$ cat config.mk
export PLATFORM = asap7
export DESIGN_NAME = phase_seq_gen_flat
export DESIGN_NICKNAME = d
export VERILOG_FILES = /design/src/rtl/phase_seq_gen_pkg.sv /design/src/rtl/phase_seq_gen_if.sv /design/src/rtl/phase_win_reg.sv /design/src/rtl/phase_seq_gen.sv /design/src/flat_wrapper.sv
export SDC_FILE = /design/constraint.sdc
export NUM_CORES = 1
export LEC_CHECK = 0
export BUFFER_PORTS_ARGS = -buffer_cell BUFx4_ASAP7_75t_R
export CAP_MARGIN = 10
export CORE_MARGIN = 2
export CORE_UTILIZATION = 40
export CORNER = TC
export CTS_CLUSTER_DIAMETER = 25
export DETAILED_ROUTE_END_ITERATION = 12
export SLEW_MARGIN = 40
export SYNTH_ARGS = -nofsm -noshare
export SYNTH_HDL_FRONTEND = slang
export SYNTH_HIERARCHICAL = 1
export SYNTH_MINIMUM_KEEP_SIZE = 0
export SYNTH_SLANG_ARGS = --single-unit
$ cat constraint.sdc
# times in ps, capacitances in fF
create_clock -name clk_100M -period 278 [get_ports clk_100M]
set_input_delay 27.8 -clock clk_100M [delete_from_list [all_inputs] [get_ports clk_100M]]
set_output_delay 27.8 -clock clk_100M [all_outputs]
set_load 0.5 [all_outputs]
$ cat src/rtl/phase_seq_gen_pkg.sv
// Shared timing constants, channel indices and the phase-window rule for phase_seq_gen.
package cpu_timing_pkg;

    localparam int unsigned DEF_PERIOD = 32'd11;
    localparam int unsigned DEF_CW     = 32'd4;
    localparam int unsigned DEF_N_CH   = 32'd5;

    localparam logic [19:0] DEF_RISE_POS = {4'd10, 4'd7, 4'd5, 4'd0, 4'd4};
    localparam logic [19:0] DEF_FALL_POS = {4'd11, 4'd8, 4'd6, 4'd1, 4'd6};

    localparam int unsigned CH_ALU   = 32'd0;
    localparam int unsigned CH_FETCH = 32'd1;
    localparam int unsigned CH_CTL   = 32'd2;
    localparam int unsigned CH_RAM   = 32'd3;
    localparam int unsigned CH_REG   = 32'd4;

    // Window [r, f) on the phase circle; r > f wraps through phase 0, r == f is never high.
    function automatic logic phase_in_win(input int unsigned p,
                                          input int unsigned r,
                                          input int unsigned f);
        logic hit;
        if (r == f) begin
            hit = 1'b0;
        end else if (r < f) begin
            hit = (p >= r) && (p < f);
        end else begin
            hit = (p >= r) || (p < f);
        end
        return hit;
    endfunction

endpackage

$ cat src/rtl/phase_seq_gen_if.sv
// Control/status bundle of phase_seq_gen; step-mode signals exist only with PHASE_SEQ_STEP_EN.
interface phase_seq_gen_if
    import cpu_timing_pkg::*;
#(
    parameter int unsigned CW   = DEF_CW,
    parameter int unsigned N_CH = DEF_N_CH
);
    logic            adv;
    logic            restart;
    logic [CW-1:0]   phase;
    logic [N_CH-1:0] ph_out;
    logic            cycle_start;
    logic            cycle_end;
`ifdef PHASE_SEQ_STEP_EN
    logic            step_mode;
    logic            step_req;
    logic            halted;

    modport master (output adv, restart, step_mode, step_req,
                    input  phase, ph_out, cycle_start, cycle_end, halted);
    modport slave  (input  adv, restart, step_mode, step_req,
                    output phase, ph_out, cycle_start, cycle_end, halted);
`else
    modport master (output adv, restart,
                    input  phase, ph_out, cycle_start, cycle_end);
    modport slave  (input  adv, restart,
                    output phase, ph_out, cycle_start, cycle_end);
`endif
endinterface

$ cat src/rtl/phase_win_reg.sv
// One registered phase strobe: high while the upcoming phase lies inside window [R, F).
module phase_win_reg
    import cpu_timing_pkg::*;
#(
    parameter int unsigned CW = DEF_CW,
    parameter int unsigned R  = 32'd0,
    parameter int unsigned F  = 32'd1
) (
    input  logic          clk,
    input  logic          rst,
    input  logic [CW-1:0] next_phase,
    input  logic          hold,
    output logic          q
);
    localparam logic RST_VAL = phase_in_win(32'd0, R, F);

    // Strobe register, computed from next_phase so it lines up with the phase register.
    always_ff @(posedge clk or posedge rst) begin
        if (rst) begin
            q <= RST_VAL;
        end else if (!hold) begin
            q <= phase_in_win(32'(next_phase), R, F);
        end
    end
endmodule

$ cat src/rtl/phase_seq_gen.sv
// Multi-phase timing generator: shared phase counter plus N_CH registered window strobes.
// Optional single-step debug mode is compiled in with macro PHASE_SEQ_STEP_EN.
module phase_seq_gen
    import cpu_timing_pkg::*;
#(
    parameter int unsigned            PERIOD   = DEF_PERIOD,
    parameter int unsigned            N_CH     = DEF_N_CH,
    parameter int unsigned            CW       = DEF_CW,
    parameter logic [N_CH*CW-1:0]     RISE_POS = DEF_RISE_POS,
    parameter logic [N_CH*CW-1:0]     FALL_POS = DEF_FALL_POS
) (
    input logic           clk_100M,
    input logic           rst,
    phase_seq_gen_if.slave bus
);
    localparam logic [CW-1:0] LAST = CW'(PERIOD - 32'd1);

    logic [CW-1:0]   phase_r;
    logic [CW-1:0]   next_phase_s;
    logic            hold_s;
    logic            adv_eff_s;
    logic            cycle_start_r;
    logic            cycle_end_r;
    logic [N_CH-1:0] ph_s;

    if ((32'd1 << CW) <= PERIOD) begin : g_bad_cw
        $error("phase_seq_gen: 2**CW must exceed PERIOD");
    end
    if (PERIOD < 32'd2) begin : g_bad_period
        $error("phase_seq_gen: PERIOD must be at least 2");
    end
    if ($bits(bus.phase) != CW || $bits(bus.ph_out) != N_CH) begin : g_bad_if
        $error("phase_seq_gen: interface widths do not match CW/N_CH");
    end

`ifdef PHASE_SEQ_STEP_EN
    logic halted_r;
    logic halted_next_s;

    // Halt bookkeeping: set on a wrap in step mode, released by step_req together with adv.
    always_comb begin
        halted_next_s = halted_r;
        adv_eff_s     = bus.adv && (!(halted_r && bus.step_mode) || bus.step_req);
        if (bus.restart || !bus.step_mode) begin
            halted_next_s = 1'b0;
        end else if (halted_r) begin
            halted_next_s = !(bus.step_req && bus.adv);
        end else if (bus.adv && (phase_r == LAST)) begin
            halted_next_s = 1'b1;
        end else begin
            halted_next_s = 1'b0;
        end
    end

    // Halt flag register.
    always_ff @(posedge clk_100M or posedge rst) begin
        if (rst) begin
            halted_r <= 1'b0;
        end else begin
            halted_r <= halted_next_s;
        end
    end

    assign bus.halted = halted_r;
`else
    assign adv_eff_s = bus.adv;
`endif

    // Next-phase selection: restart beats stall, stall beats wrap/increment.
    always_comb begin
        next_phase_s = phase_r;
        hold_s       = 1'b1;
        if (bus.restart) begin
            next_phase_s = '0;
            hold_s       = 1'b0;
        end else if (!adv_eff_s) begin
            next_phase_s = phase_r;
            hold_s       = 1'b1;
        end else if (phase_r == LAST) begin
            next_phase_s = '0;
            hold_s       = 1'b0;
        end else begin
            next_phase_s = phase_r + CW'(1);
            hold_s       = 1'b0;
        end
    end

    // Phase counter and cycle markers, all taken from next_phase to stay aligned.
    always_ff @(posedge clk_100M or posedge rst) begin
        if (rst) begin
            phase_r       <= '0;
            cycle_start_r <= 1'b1;
            cycle_end_r   <= 1'b0;
        end else begin
            phase_r       <= next_phase_s;
            cycle_start_r <= (next_phase_s == '0);
            cycle_end_r   <= (next_phase_s == LAST);
        end
    end

    for (genvar i = 0; i < N_CH; i++) begin : g_ch
        localparam int unsigned R_I = 32'(RISE_POS[i*CW +: CW]);
        localparam int unsigned F_I = 32'(FALL_POS[i*CW +: CW]);

        if (R_I >= PERIOD || F_I > PERIOD) begin : g_bad_win
            $error("phase_seq_gen: channel window outside 0..PERIOD");
        end

        phase_win_reg #(
            .CW (CW),
            .R  (R_I),
            .F  (F_I)
        ) u_win (
            .clk        (clk_100M),
            .rst        (rst),
            .next_phase (next_phase_s),
            .hold       (hold_s),
            .q          (ph_s[i])
        );
    end

    assign bus.phase       = phase_r;
    assign bus.ph_out      = ph_s;
    assign bus.cycle_start = cycle_start_r;
    assign bus.cycle_end   = cycle_end_r;
endmodule

$ cat src/flat_wrapper.sv
// flat-port wrapper written by rule: the top's interface ports become plain ports
module phase_seq_gen_flat import cpu_timing_pkg::*;
#(
    parameter int unsigned            PERIOD   = DEF_PERIOD,
    parameter int unsigned            N_CH     = DEF_N_CH,
    parameter int unsigned            CW       = DEF_CW,
    parameter logic [N_CH*CW-1:0]     RISE_POS = DEF_RISE_POS,
    parameter logic [N_CH*CW-1:0]     FALL_POS = DEF_FALL_POS
)
  (clk_100M, rst, bus_adv, bus_restart, bus_phase, bus_ph_out, bus_cycle_start, bus_cycle_end);
  phase_seq_gen_if #(.CW(CW), .N_CH(N_CH)) bus_i ();
  input logic clk_100M;
  input logic rst;
  input wire logic [$bits(bus_i.adv)-1:0] bus_adv;
  input wire logic [$bits(bus_i.restart)-1:0] bus_restart;
  output wire logic [$bits(bus_i.phase)-1:0] bus_phase;
  output wire logic [$bits(bus_i.ph_out)-1:0] bus_ph_out;
  output wire logic [$bits(bus_i.cycle_start)-1:0] bus_cycle_start;
  output wire logic [$bits(bus_i.cycle_end)-1:0] bus_cycle_end;
  assign bus_i.adv = bus_adv;
  assign bus_i.restart = bus_restart;
  assign bus_phase = bus_i.phase;
  assign bus_ph_out = bus_i.ph_out;
  assign bus_cycle_start = bus_i.cycle_start;
  assign bus_cycle_end = bus_i.cycle_end;
  phase_seq_gen #(.PERIOD(PERIOD), .N_CH(N_CH), .CW(CW), .RISE_POS(RISE_POS), .FALL_POS(FALL_POS)) u_core (.clk_100M(clk_100M), .rst(rst), .bus(bus_i));
endmodule
[Word level (Yosys, flattened, before mapping)]
Index checks and enable logic that the tools add are counted.
Cells by class
  magnitude comparators: 8
  reduce and logical (&&, ||, !) cells: 5
  $add $sub $neg: 1
  equality and inequality tests: 2
  mux-type cells: 5
Operators by type and width (count)
  4-bit by 3-bit greater-or-equal comparator with 1-bit output (second input constant): 3
  4-bit two-way mux: 3
  4-bit == test (second input constant): 2
  4-bit less-than comparator (second input constant): 2
  4-bit by 1-bit adder with 4-bit output (second input constant): 1
  4-bit greater-or-equal comparator (second input constant): 1
  1-bit logical AND: 4
  4-bit zero test: 1
  4-bit by 1-bit less-than comparator with 1-bit output (second input constant): 1
  4-bit by 3-bit less-than comparator with 1-bit output (second input constant): 1
  1-bit two-way mux: 2
Storage, ports and cells
  bits in registers: 11
  output and inout bits: 11

[Logic depth before layout (Yosys ltp)]
Gate-level depths: netlist of run 1.
  word-level depth: 6
  mapped depth: 8

[Cells and area by module]
The synthesis of run 1 kept the hierarchy.
Modules (own cells, without submodules)
  phase_seq_gen: area each 5.832 µm², instances 1, cells an instance 45, sequential area each 2.274 µm²
  phase_win_reg (u_core.g_ch[2].u_win ...): area each 0.846 µm², instances 2, cells an instance 8, sequential area each 0.379 µm²
  phase_win_reg (u_core.g_ch[0].u_win ...): area each 0.816 µm², instances 2, cells an instance 8, sequential area each 0.379 µm²
  phase_win_reg (u_core.g_ch[1].u_win): area each 0.787 µm², instances 1, cells an instance 7, sequential area each 0.379 µm²

[Worst setup path after synthesis of run 1]
OpenSTA, ideal clock, no wires.
  kind: register to register
  from: register u_core.phase_r[0] (netlist: u_core/bus.phase[0])
  to: register u_core.g_ch[1].u_win.q
  arrival time: 235.0 ps
  buffers on the path: 0
  slack: 16.1 ps
  required time: 251.1 ps
  cell stages (with the launch flop): 7
  cell sequence: DFFASRHQNx1 -> INVx2 -> AND3x1 -> XNOR2x2 -> AND2x4 -> OR5x1 -> OAI21x1
Between the ends
  cells in the longest elaborated chain, start to end: 5
  elaborated cells on any way between the ends: 6
  classes of those cells: 1 x add/sub; 1 x order compare; 1 x eq/ne; 3 x mux
RTL lines
  start: declaration: RTL line phase_seq_gen.sv:18  | logic [CW-1:0] phase_r;
  start signal: assignment: RTL line phase_seq_gen.sv:95  | phase_r <= next_phase_s;
  4-bit by 1-bit adder with 4-bit output or 4-bit == test (tied branches): RTL line phase_seq_gen.sv:83, phase_seq_gen.sv:79
  4-bit two-way mux (*): RTL line phase_seq_gen.sv:79  | end else if (phase_r == LAST) begin
  4-bit two-way mux (*): RTL line phase_seq_gen.sv:76  | end else if (!adv_eff_s) begin
  4-bit two-way mux (*): RTL line phase_seq_gen.sv:73  | if (bus.restart) begin
  via u_core.next_phase_s[2]: RTL line phase_seq_gen.sv:19  | logic [CW-1:0] next_phase_s;
  4-bit by 1-bit less-than comparator with 1-bit output (*): RTL line phase_seq_gen_pkg.sv:25  | hit = (p >= r) && (p < f);
  end signal: assignment: RTL line phase_win_reg.sv:22  | q <= phase_in_win(32'(next_phase), R, F);
  end: declaration: RTL line phase_win_reg.sv:13  | output logic q
Mark *: on every way through the listed nets, which the timed path passes. The rest lies on a longest branch.
A chain may end at the register's enable or synchronous reset.

[Worst setup path in the final report of run 1]
  from: register u_core.phase_r[1] (netlist: u_core/bus.phase[1])
  to: register u_core.g_ch[4].u_win.q
Between the ends
  cells in the longest elaborated chain, start to end: 6
  elaborated cells on any way between the ends: 8
  classes of those cells: 1 x add/sub; 2 x order compare; 1 x eq/ne; 3 x mux; 1 x reduce/logical
RTL lines (RTL line)
  4-bit by 1-bit adder with 4-bit output or 4-bit == test (tied branches): phase_seq_gen.sv:83, phase_seq_gen.sv:79
  4-bit two-way mux (*): phase_seq_gen.sv:79
  4-bit two-way mux (*): phase_seq_gen.sv:76
  4-bit two-way mux (*): phase_seq_gen.sv:73
  via u_core.next_phase_s[2]: phase_seq_gen.sv:19
  4-bit greater-or-equal comparator or 4-bit less-than comparator (tied branches): phase_seq_gen_pkg.sv:25
  1-bit logical AND (*): phase_seq_gen_pkg.sv:25
  end signal: assignment: phase_win_reg.sv:22
  end: declaration: phase_win_reg.sv:13
Marks and branches as above.

==> metrics.yaml, run 1 <==
power_and_ir_drop:
  switchingPower_mw: 0.0277
  internal-power_mw: 0.0545
  max-vdd-ir-drop_v: 0.00285
  leakage_nw: 10.2
  pwr-share-clk: 0.371
  sw_frac_of_total: 0.337
  combPwrFrac: 0.231
  power.density_nw_per_um2: 6400
  seqPwrFrac: 0.398
route:
  viasPerCell: 5.00
  drc: 0
  wl_m4_um: 24
  routedWlPerCell_um: 1.26
  top_layer_used: "M5"
  vias: 710
  totalWireLength_um: 179
  ant_nets: 0
  dr.pass1.iters: 3
  wl_m3_um: 75
  wirelength_m2_um: 73
  drt_iter0_drc: 28
sta:
  setup_viol: 0
  finalClockSkew_ps: 2.44
  max_freq_ghz: 3.75
  fin_crit_ps: 267
  final-hold-violation-count: 0
  rsz0062_at_grt: "no"
  maxSlewViolCount: 0
  tightest_slew_ps: 68.5
  max_slew_margin: 0.786
  period_share: 0.960
  tns_ps: 0
clock_network:
  clk_pin_slew_ps: 22
  cts_root_buffer: "BUFx2"
  post_cts_resized: 0
  cts_tree: "done"
  numCtsBuffers: 3
  clk_latency_ps: 40
  h-tree-depth: 1
  clock_path_buffers: 2
  clock_sinks: 11
synth:
  syn_area_per_cell_um2: 0.118
  postSynthCellCount: 84
  synth_warnings: 38
  seq_area_frac_synth: 0.419
  synth.distinct_cells: 26
  synth-seq-cells: 11
  synth_area_um2: 9.94
critical_path:
  cp-end-kind: "flop"
  arrival_ps: 291
  rrSetupSlack_ps: 11
  worstSetupStartpointType: "flop"
  reg2reg_depth: 7
  crit_required_ps: 302
  crit_chain: "INVx6, AND3x1, XNOR2x2, AND2x4, NOR2x1, AND4x1, AO21x2"
  critPathMaxStageDelay_ps: 88
  r2r_start: "u_core/bus.phase[1]$_DFF_PP0_"
  cpMaxStageDelayCell: "DFFASRHQNx1"
  cp_max_fo: 6
  critical_path_class: "flop to flop"
  r2r-end: "u_core/g_ch[4].u_win/q$_DFFE_PP0N_"
final_layout:
  fillers: 127
  final_nets: 113
  syn2layout_area_growth_pct: 29.2
  final_cells: 142
  multi_input_area_um2: 3.83
  seqCellArea_um2: 4.17
  final_layout_size_suffix_gt1_frac: 0.333
  antenna_cells: 0
global_routing:
  grt_usage: 0.0299
  grt_first_pass_wirelength_um: 301
  grt-ovfl-total: 0
  grt_pass1_vias: 661
  grt_max_degree: 11
floorplan:
  die_h_um: 8.99
  dieWidth_um: 8.99
  core_um2: 22.6
  die_area_um2: 80.7
  fp-row-count: 17
  num_io_pins: 15
  start_util: 0.441
outcome:
  status: "finished clean"
flow_run:
  maxCapViolations: 0
placement:
  dp.cells: 137
  place_hpwl_um: 148
  gp_congestion: 0.498
  portBuffers: 14
min_path:
  hold_path.startpoint: "bus_restart"
  hold_end: "u_core/bus.cycle_end$_DFF_PP0_"
  hp-class: "primary input to flop"
  hold_depth: 2
[synthesized netlist by cell type (all sizes together)]
cell / n / area share
AO21: 6 / 0.057
TIEHI: 6 / 0.026
AOI211: 1 / 0.018
OR2: 1 / 0.0088
AND2: 1 / 0.015
OA21: 1 / 0.010
OR5: 2 / 0.023
XNOR2: 1 / 0.016
OR3: 3 / 0.026
OA211: 3 / 0.035
NOR2: 6 / 0.053
BUF: 3 / 0.037
DFFASRHQN: 11 / 0.42
NAND2: 1 / 0.0088
OAI21: 2 / 0.023
OR4: 2 / 0.021
AOI21: 1 / 0.012
AND3: 3 / 0.026
INV: 27 / 0.13
AND5: 1 / 0.012
AND4: 2 / 0.021
[kinds of logic after synthesis]
| logic type | after synthesis | share of synthesized area |
|---|---|---|
| other | 6 | 0.0264 |
| buffers and inverters | 30 | 0.169 |
| flip-flops | 11 | 0.419 |
| AND/OR/NAND/NOR | 22 | 0.214 |
| AO/OA/AOI/OAI | 14 | 0.155 |
| XOR/XNOR | 1 | 0.0161 |
[area by class of cell]
cell class	count	area share
Clock buffer	4	0.0227
Inverter	27	0.102
Multi-Input combinational cell	37	0.299
Sequential cell	11	0.325
Tap cell	34	0.0772
Tie cell	11	0.0375
Timing Repair Buffer	18	0.137
[worst max-delay path: cells and delay by family (launching register included)]
family | cells | cell delay (ps)
flops | 1 | 88
simple gates | 4 | 91
compound gates | 1 | 17
xor+xnor | 1 | 36
buf+inv | 1 | 17
[metal layers]
layer | GRT usage | vias up
M2 | 0.0658 | 368
M1 | - | 293
M6 | 0 | 0
M4 | 0.0196 | 10
M3 | 0.0488 | 39
M5 | 0.0136 | 0
M7 | 0 | -
[through the flow]
stage	power (mW)	utilization	setup WS (ps)	cell area, µm²	hold slack, ps
floorplan	0.0471	-	16.1	10.2	8.75
global placement	0.0523	0.553	12.7	12.5	40.1
detailed placement	0.0524	0.553	11.4	12.5	40.3
CTS	0.0826	0.569	12.9	12.8	9.17
global route	0.0859	0.569	5.26	12.8	8.37
finish	0.0822	0.569	11.2	12.8	9.55
[placed cells by master, fill, tap and decap left out, types with 2 or more instances in the layout]
cell type	count
INVx1	23
BUFx4	14
BUFx2	5
TIEHIx1	11
OA211x2	3
OR3x1	3
AND3x1	3
AO21x2	3
OAI21x1	2
OR5x1	2
OR4x1	2
DFFASRHQNx1	11
INVx2	2
AO21x1	3
NOR2x1	6
AND4x1	2
BUFx3	3
[power groups by stage]
stage                     registers, mW  clock network (mW)  logic (mW)
after global placement           0.0336                   0      0.0187
final                            0.0327              0.0305      0.0190
after detailed placement         0.0336                   0      0.0188
after CTS                        0.0327              0.0308      0.0191
after global routing             0.0328              0.0330      0.0201
after floorplan                  0.0334                   0      0.0137
[flip-flops by register name (all words and copies together), names as in the netlist]
| signal | count |
|---|---|
| u_core/bus.cycle_start | 1 |
| u_core/bus.phase | 4 |
| u_core/g_ch.u_win/q | 5 |
| u_core/bus.cycle_end | 1 |
[timing repair]
item,4_1_cts,5_1_grt
setup buffers,0,0
hold buffers,1,0
endpoints found under the hold margin,5,0
[how the worst max path moves through the flow]
| stage | start | to | slack [ps] |
|---|---|---|---|
| 3_3_place_gp | u_core/bus.phase[1]$_DFF_PP0_ | u_core/g_ch[1].u_win/q$_DFFE_PP1N_ | 13 |
| 6_report | u_core/bus.phase[1]$_DFF_PP0_ | u_core/g_ch[4].u_win/q$_DFFE_PP0N_ | 11 |
| 4_1_cts | u_core/bus.phase[1]$_DFF_PP0_ | u_core/g_ch[4].u_win/q$_DFFE_PP0N_ | 13 |
| 2_1_floorplan | u_core/bus.phase[0]$_DFF_PP0_ | u_core/g_ch[1].u_win/q$_DFFE_PP1N_ | 16 |
| 5_1_grt | u_core/bus.phase[1]$_DFF_PP0_ | u_core/g_ch[4].u_win/q$_DFFE_PP0N_ | 5 |
| 3_5_place_dp | u_core/bus.phase[1]$_DFF_PP0_ | u_core/g_ch[1].u_win/q$_DFFE_PP1N_ | 11 |
Note: power is estimated with default switching activity, not from simulation.
==> run 2: changes to the inputs <==
==> constraint.sdc (replaced) <==
# times in ps, capacitances in fF
create_clock -name clk_100M -period 269 [get_ports clk_100M]
set_input_delay 26.9 -clock clk_100M [delete_from_list [all_inputs] [get_ports clk_100M]]
set_output_delay 26.9 -clock clk_100M [all_outputs]
set_load 0.5 [all_outputs]
==> run 2 against run 1 <==
Routed wire length is 3.9% higher. Global-route usage barely moved. Die area unchanged. Clock skew increased by 0.31 ps. Critical endpoint is now u_core/g_ch[3].u_win/q$_DFFE_PP0N_.
==> metrics.yaml, run 2 (synthesized netlist as in run 1, its figures left out) <==
power_and_ir_drop:
  sw_frac_of_total: 0.339  # +0.00208
  power_mw: 0.0858  # +4.3%
  internal-power_mw: 0.0567  # +4.0%
  leakage_nw: 10.7  # +4.2%
  pwr-share-clk: 0.373  # +0.002
  power.density_nw_per_um2: 6600  # +3.0%
  combPwrFrac: 0.239  # +0.008
  seqPwrFrac: 0.388  # -0.010
  max-vdd-ir-drop_v: 0.00234  # -18%
  switchingPower_mw: 0.0291  # +5.0%
sta:
  tns_ps: 0  # unchanged
  max_slew_margin: 0.789  # +0.00299
  finalClockSkew_ps: 2.74  # +0.306 ps
  hold_slack_ps: 8.46  # -1.09 ps
  final-hold-violation-count: 0  # unchanged
  fin_crit_ps: 260  # -7.00 ps
  rsz0062_at_grt: "no"
  max_freq_ghz: 3.85  # +2.7%
  period_share: 0.966  # +0.00608
  maxSlewViolCount: 0  # unchanged
  tightest_slew_ps: 67.5  # -0.958 ps
  setup_viol: 0  # unchanged
final_layout:
  final_area_um2: 13.0  # +1.2%
  layout_common_cells: "INVx1 (23), BUFx4 (14), DFFASRHQNx1 (11), TIEHIx1 (11), NOR2x1 (6)"
  fillers: 131  # +3.1%
  largest_reg_flops: 5  # unchanged
  final_nets: 114  # +0.88%
  final_common_cell: "INVx1"
  largest-register: "u_core/g_ch.u_win/q"
  final_cells: 143  # +0.70%
  syn2layout_area_growth_pct: 30.8
  antenna_cells: 0  # unchanged
  final_layout_size_suffix_gt1_frac: 0.349  # +0.0153
clock_network:
  numCtsBuffers: 3  # unchanged
  cts_setup_buffers: 0  # unchanged
  h-tree-depth: 1  # unchanged
  clk_pin_slew_ps: 23  # about the same
  clk_latency_ps: 40  # about the same
  cts_tree: "done"
  clock_sinks: 11  # unchanged
  clock_path_buffers: 2  # unchanged
  cts_root_buffer: "BUFx2"
placement:
  portBuffers: 14  # unchanged
  dp.cells: 138  # +0.73%
  place_hpwl_um: 152  # +2.6%
  gp_congestion: 0.491  # -1.4%
  dpl-instance-area_um2: 12.6  # +1.2%
min_path:
  hold_depth: 2  # unchanged
  hold_path.startpoint: "bus_restart"
  hp-class: "primary input to flop"
  hold_end: "u_core/bus.cycle_end$_DFF_PP0_"
floorplan:
  core_um2: 22.6  # unchanged
  num_io_pins: 15  # unchanged
  fp-row-count: 17  # unchanged
  dieWidth_um: 8.99  # unchanged
  die_area_um2: 80.7  # unchanged
  die_h_um: 8.99  # unchanged
  start_util: 0.441  # unchanged
route:
  vias: 704  # -0.85%
  routedWlPerCell_um: 1.30  # +3.2%
  ant_nets: 0  # unchanged
  wirelength_m2_um: 80  # +9.6%
  wl_m3_um: 82  # +9.3%
  dr.pass1.iters: 2  # -1
  totalWireLength_um: 186  # +3.9%
  viasPerCell: 4.92  # -1.5%
  drc: 0  # unchanged
  top_layer_used: "M5"
  drt_iter0_drc: 18  # -36%
  wl_m4_um: 19  # -21%
critical_path:
  reg2reg_depth: 5  # -2
  arrival_ps: 286  # -5 ps
  cp-end-kind: "flop"
  crit_start: "u_core/bus.phase[2]$_DFF_PP0_"
  crit_required_ps: 295  # -7 ps
  worstSetupStartpointType: "flop"
  cp_max_fo: 6  # unchanged
  critical_path_class: "flop to flop"
  r2r_start: "u_core/bus.phase[2]$_DFF_PP0_"
  r2r-end: "u_core/g_ch[3].u_win/q$_DFFE_PP0N_"
  rrSetupSlack_ps: 9  # -2 ps
global_routing:
  grt-ovfl-total: 0  # unchanged
  grt_first_pass_wirelength_um: 311  # +3.3%
  grt_usage: 0.0300  # +0.000178
  grt_max_degree: 11  # unchanged
  grt_pass1_vias: 686  # +3.8%
outcome:
  status: "finished clean"
flow_run:
  maxCapViolations: 0  # unchanged
==> run 2: worst max path at each step <==
stage / to / slack, ps / depth (start not counted)
after floorplan: u_core/g_ch[1].u_win/q$_DFFE_PP1N_ / 7 / 6
after global placement: u_core/g_ch[3].u_win/q$_DFFE_PP0N_ / 9 / 5
after detailed placement: u_core/g_ch[3].u_win/q$_DFFE_PP0N_ / 10 / 5
after CTS: u_core/g_ch[3].u_win/q$_DFFE_PP0N_ / 8 / 6
after global routing: u_core/g_ch[4].u_win/q$_DFFE_PP0N_ / 5 / 8
final: u_core/g_ch[3].u_win/q$_DFFE_PP0N_ / 9 / 5
==> run 2: per-stage QoR <==
stage          setup WS [ps]   util
3_5_place_dp            10.4  0.560
3_3_place_gp            8.85  0.560
4_1_cts                 8.21  0.576
5_1_grt                 4.76  0.577
2_1_floorplan           7.07      -
6_report                9.16  0.577
==> run 2: timing repair <==
item | CTS | global route
endpoints found under the setup margin | 0 | 1
hold endpoints to repair | 5 | 0
hold buffers | 1 | 0
gates resized for setup | 0 | 1
==> run 2: power groups by stage <==
stage / sequential (mW) / combinational (mW) / clock [mW]
2_1_floorplan: 0.0345 / 0.0142 / 0
3_3_place_gp: 0.0342 / 0.0203 / 0
3_5_place_dp: 0.0342 / 0.0204 / 0
4_1_cts: 0.0333 / 0.0206 / 0.0323
5_1_grt: 0.0334 / 0.0218 / 0.0336
6_report: 0.0333 / 0.0205 / 0.0320
==> run 2: routing by layer <==
layer / vias up / global-route usage
M4: 8 / 0.0155
M2: 356 / 0.0681
M7: - / 0
M6: 0 / 0
M1: 295 / -
M3: 45 / 0.0530
M5: 0 / 0.0105
==> run 2: worst max-delay path, cell delays in order (launching register included) <==
cell	delay (ps)
DFFASRHQNx1	83
NAND2x1	39
OA211x2	34
OA21x2	28
AND5x1	42
AO21x2	18
==> run 2: layout make-up <==
| type | instances | area (µm²) | area share |
|---|---|---|---|
| Inverter | 27 | 1.31 | 0.101 |
| Multi-Input combinational cell | 37 | 3.85 | 0.296 |
| Sequential cell | 11 | 4.17 | 0.321 |
| Timing Repair Buffer | 19 | 1.91 | 0.147 |
| Tie cell | 11 | 0.481 | 0.0370 |
| Tap cell | 34 | 0.991 | 0.0762 |
| Clock buffer | 4 | 0.292 | 0.0224 |
==> run 3: changes to the inputs <==
==> constraint.sdc (replaced) <==
# times in ps, capacitances in fF
create_clock -name clk_100M -period 269 [get_ports clk_100M]
set_input_delay 13.45 -clock clk_100M [delete_from_list [all_inputs] [get_ports clk_100M]]
set_output_delay 13.45 -clock clk_100M [all_outputs]
set_load 0.5 [all_outputs]
==> run 3 against run 2 <==
Hold slack got worse by 5.4 ps. Routed wire length rose by 2.2%. Global-route usage barely moved.
==> metrics.yaml, run 3 (synthesized netlist as in run 1, its figures left out) <==
outcome:
  status: "finished clean"
clock_network:
  h-tree-depth: 1  # unchanged
  clock_path_buffers: 2  # unchanged
  cts_tree: "done"
  numCtsBuffers: 3  # unchanged
  clock_sinks: 11  # unchanged
  clk_pin_slew_ps: 23  # about the same
  cts_setup_buffers: 0  # unchanged
  clk_latency_ps: 40  # about the same
  cts_root_buffer: "BUFx2"
sta:
  setup_viol: 0  # unchanged
  tns_ps: 0  # unchanged
  rsz0062_at_grt: "no"
  max_freq_ghz: 3.79  # -1.6%
  hold_slack_ps: 3.01  # -5.45 ps
  tightest_slew_ps: 67.2  # -0.333 ps
  finalClockSkew_ps: 2.74  # +0.000320 ps
  period_share: 0.982  # +0.0162
  fin_crit_ps: 264  # +4.35 ps
  final-hold-violation-count: 0  # unchanged
  max_slew_margin: 0.790  # +0.00104
  maxSlewViolCount: 0  # unchanged
route:
  wirelength_m2_um: 79  # -1.3%
  wl_m3_um: 85  # +3.7%
  drc: 0  # unchanged
  vias: 720  # +2.3%
  drt_iter0_drc: 22  # +4
  dr.pass1.iters: 2  # unchanged
  ant_nets: 0  # unchanged
  wl_m4_um: 20  # +5.3%
  routedWlPerCell_um: 1.31  # +0.74%
  totalWireLength_um: 190  # +2.2%
  viasPerCell: 4.97  # +0.86%
critical_path:
  cpMaxStageDelayCell: "DFFASRHQNx1"
  worstSetupStartpointType: "flop"
  crit_chain: "NAND2x1, AO21x1, AO21x1, AND5x1, AO21x2"
  cp-end-kind: "flop"
  r2r_start: "u_core/bus.phase[2]$_DFF_PP0_"
  critical_path_class: "flop to flop"
  r2r-end: "u_core/g_ch[3].u_win/q$_DFFE_PP0N_"
  rrSetupSlack_ps: 5  # -4 ps
  crit_start: "u_core/bus.phase[2]$_DFF_PP0_"
  reg2reg_depth: 5  # unchanged
  cp_common_cell: "AO21x1"
  arrival_ps: 290  # +4 ps
  crit_required_ps: 295  # about the same
  cp_max_fo: 6  # unchanged
  cp-endpoint: "u_core/g_ch[3].u_win/q$_DFFE_PP0N_"
  critPathMaxStageDelay_ps: 83  # about the same
floorplan:
  die_h_um: 8.99  # unchanged
  start_util: 0.441  # unchanged
  core_um2: 22.6  # unchanged
  dieWidth_um: 8.99  # unchanged
  fp-row-count: 17  # unchanged
  num_io_pins: 15  # unchanged
  die_area_um2: 80.7  # unchanged
placement:
  gp_congestion: 0.491  # unchanged
  portBuffers: 14  # unchanged
  place_hpwl_um: 152  # unchanged
final_layout:
  final_nets: 116  # +1.8%
  syn2layout_area_growth_pct: 32.1
  final_layout_size_suffix_gt1_frac: 0.351  # +0.00273
  final_common_cell: "INVx1"
  largest_reg_flops: 5  # unchanged
  largest-register: "u_core/g_ch.u_win/q"
  antenna_cells: 0  # unchanged
  layout_common_cells: "INVx1 (23), BUFx4 (14), DFFASRHQNx1 (11), TIEHIx1 (11), BUFx2 (7)"
min_path:
  hp-class: "primary input to asynchronous set/reset pin"
global_routing:
  grt_pass1_vias: 692  # +0.87%
  grt_usage: 0.0304  # +0.000355
  grt_first_pass_wirelength_um: 315  # +1.3%
  grt_max_degree: 11  # unchanged
  grt-ovfl-total: 0  # unchanged
power_and_ir_drop:
  leakage_nw: 10.8  # +0.89%
  power.density_nw_per_um2: 6560  # -0.55%
  max-vdd-ir-drop_v: 0.00256  # +9.5%
flow_run:
  maxCapViolations: 0  # unchanged
run 3: layer usage:
layer	global-route usage	vias up	share of wire
M1	-	299	-
M3	0.0550	51	0.45
M2	0.0681	362	0.42
M6	0	0	0
M7	0	-	0
M4	0.0150	8	0.11
M5	0.0105	0	0.021
run 3: layout make-up:
class	instances	area [µm²]
Fill cell	128	9.42
Sequential cell	11	4.17
Multi-Input combinational cell	37	3.83
Timing Repair Buffer	21	2.06
Inverter	27	1.31
Tap cell	34	0.991
Tie cell	11	0.481
Clock buffer	4	0.292
run 3: worst min-delay path by stage:
stage	slack [ps]	startpoint	to	cells past startpoint
after detailed placement	26	rst	u_core/g_ch[2].u_win/q$_DFFE_PP0N_	2
after CTS	4	rst	u_core/bus.phase[3]$_DFF_PP0_	3
final	3	rst	u_core/bus.cycle_end$_DFF_PP0_	3
after global routing	5	rst	u_core/bus.cycle_end$_DFF_PP0_	3
after floorplan	-6	rst	u_core/g_ch[1].u_win/q$_DFFE_PP1N_	1
after global placement	26	rst	u_core/g_ch[3].u_win/q$_DFFE_PP0N_	2
run 3: through the flow:
stage	worst slack (ps)	area, µm²	power (mW)	util	std cells
after global routing	0.611	13.1	0.0894	0.582	145
after detailed placement	10.4	12.6	0.0546	0.560	138
final	4.81	13.1	0.0862	0.582	145
after floorplan	7.07	10.2	0.0487	-	89
after global placement	8.85	12.6	0.0545	0.560	138
after CTS	8.21	13.1	0.0867	0.582	145
run 3: what timing repair did:
item,CTS,global route
hold buffers,3,0
gates resized for setup,0,0
hold endpoints to repair,12,0
run 3: critical path: cells and delay by family, from the launching register on:
kind	cells	cell delay [ps]
flip-flops	1	83
AND/OR/NAND/NOR	2	85
AO/OA/AOI/OAI	3	80
run 3: where the power goes:
part / leakage, nW / total [mW] / switching (mW) / internal [mW]
Sequential: 1.67 / 0.0333 / 0.00120 / 0.0321
Combinational: 8.82 / 0.0209 / 0.0111 / 0.00983
Clock: 0.273 / 0.0320 / 0.0169 / 0.0151
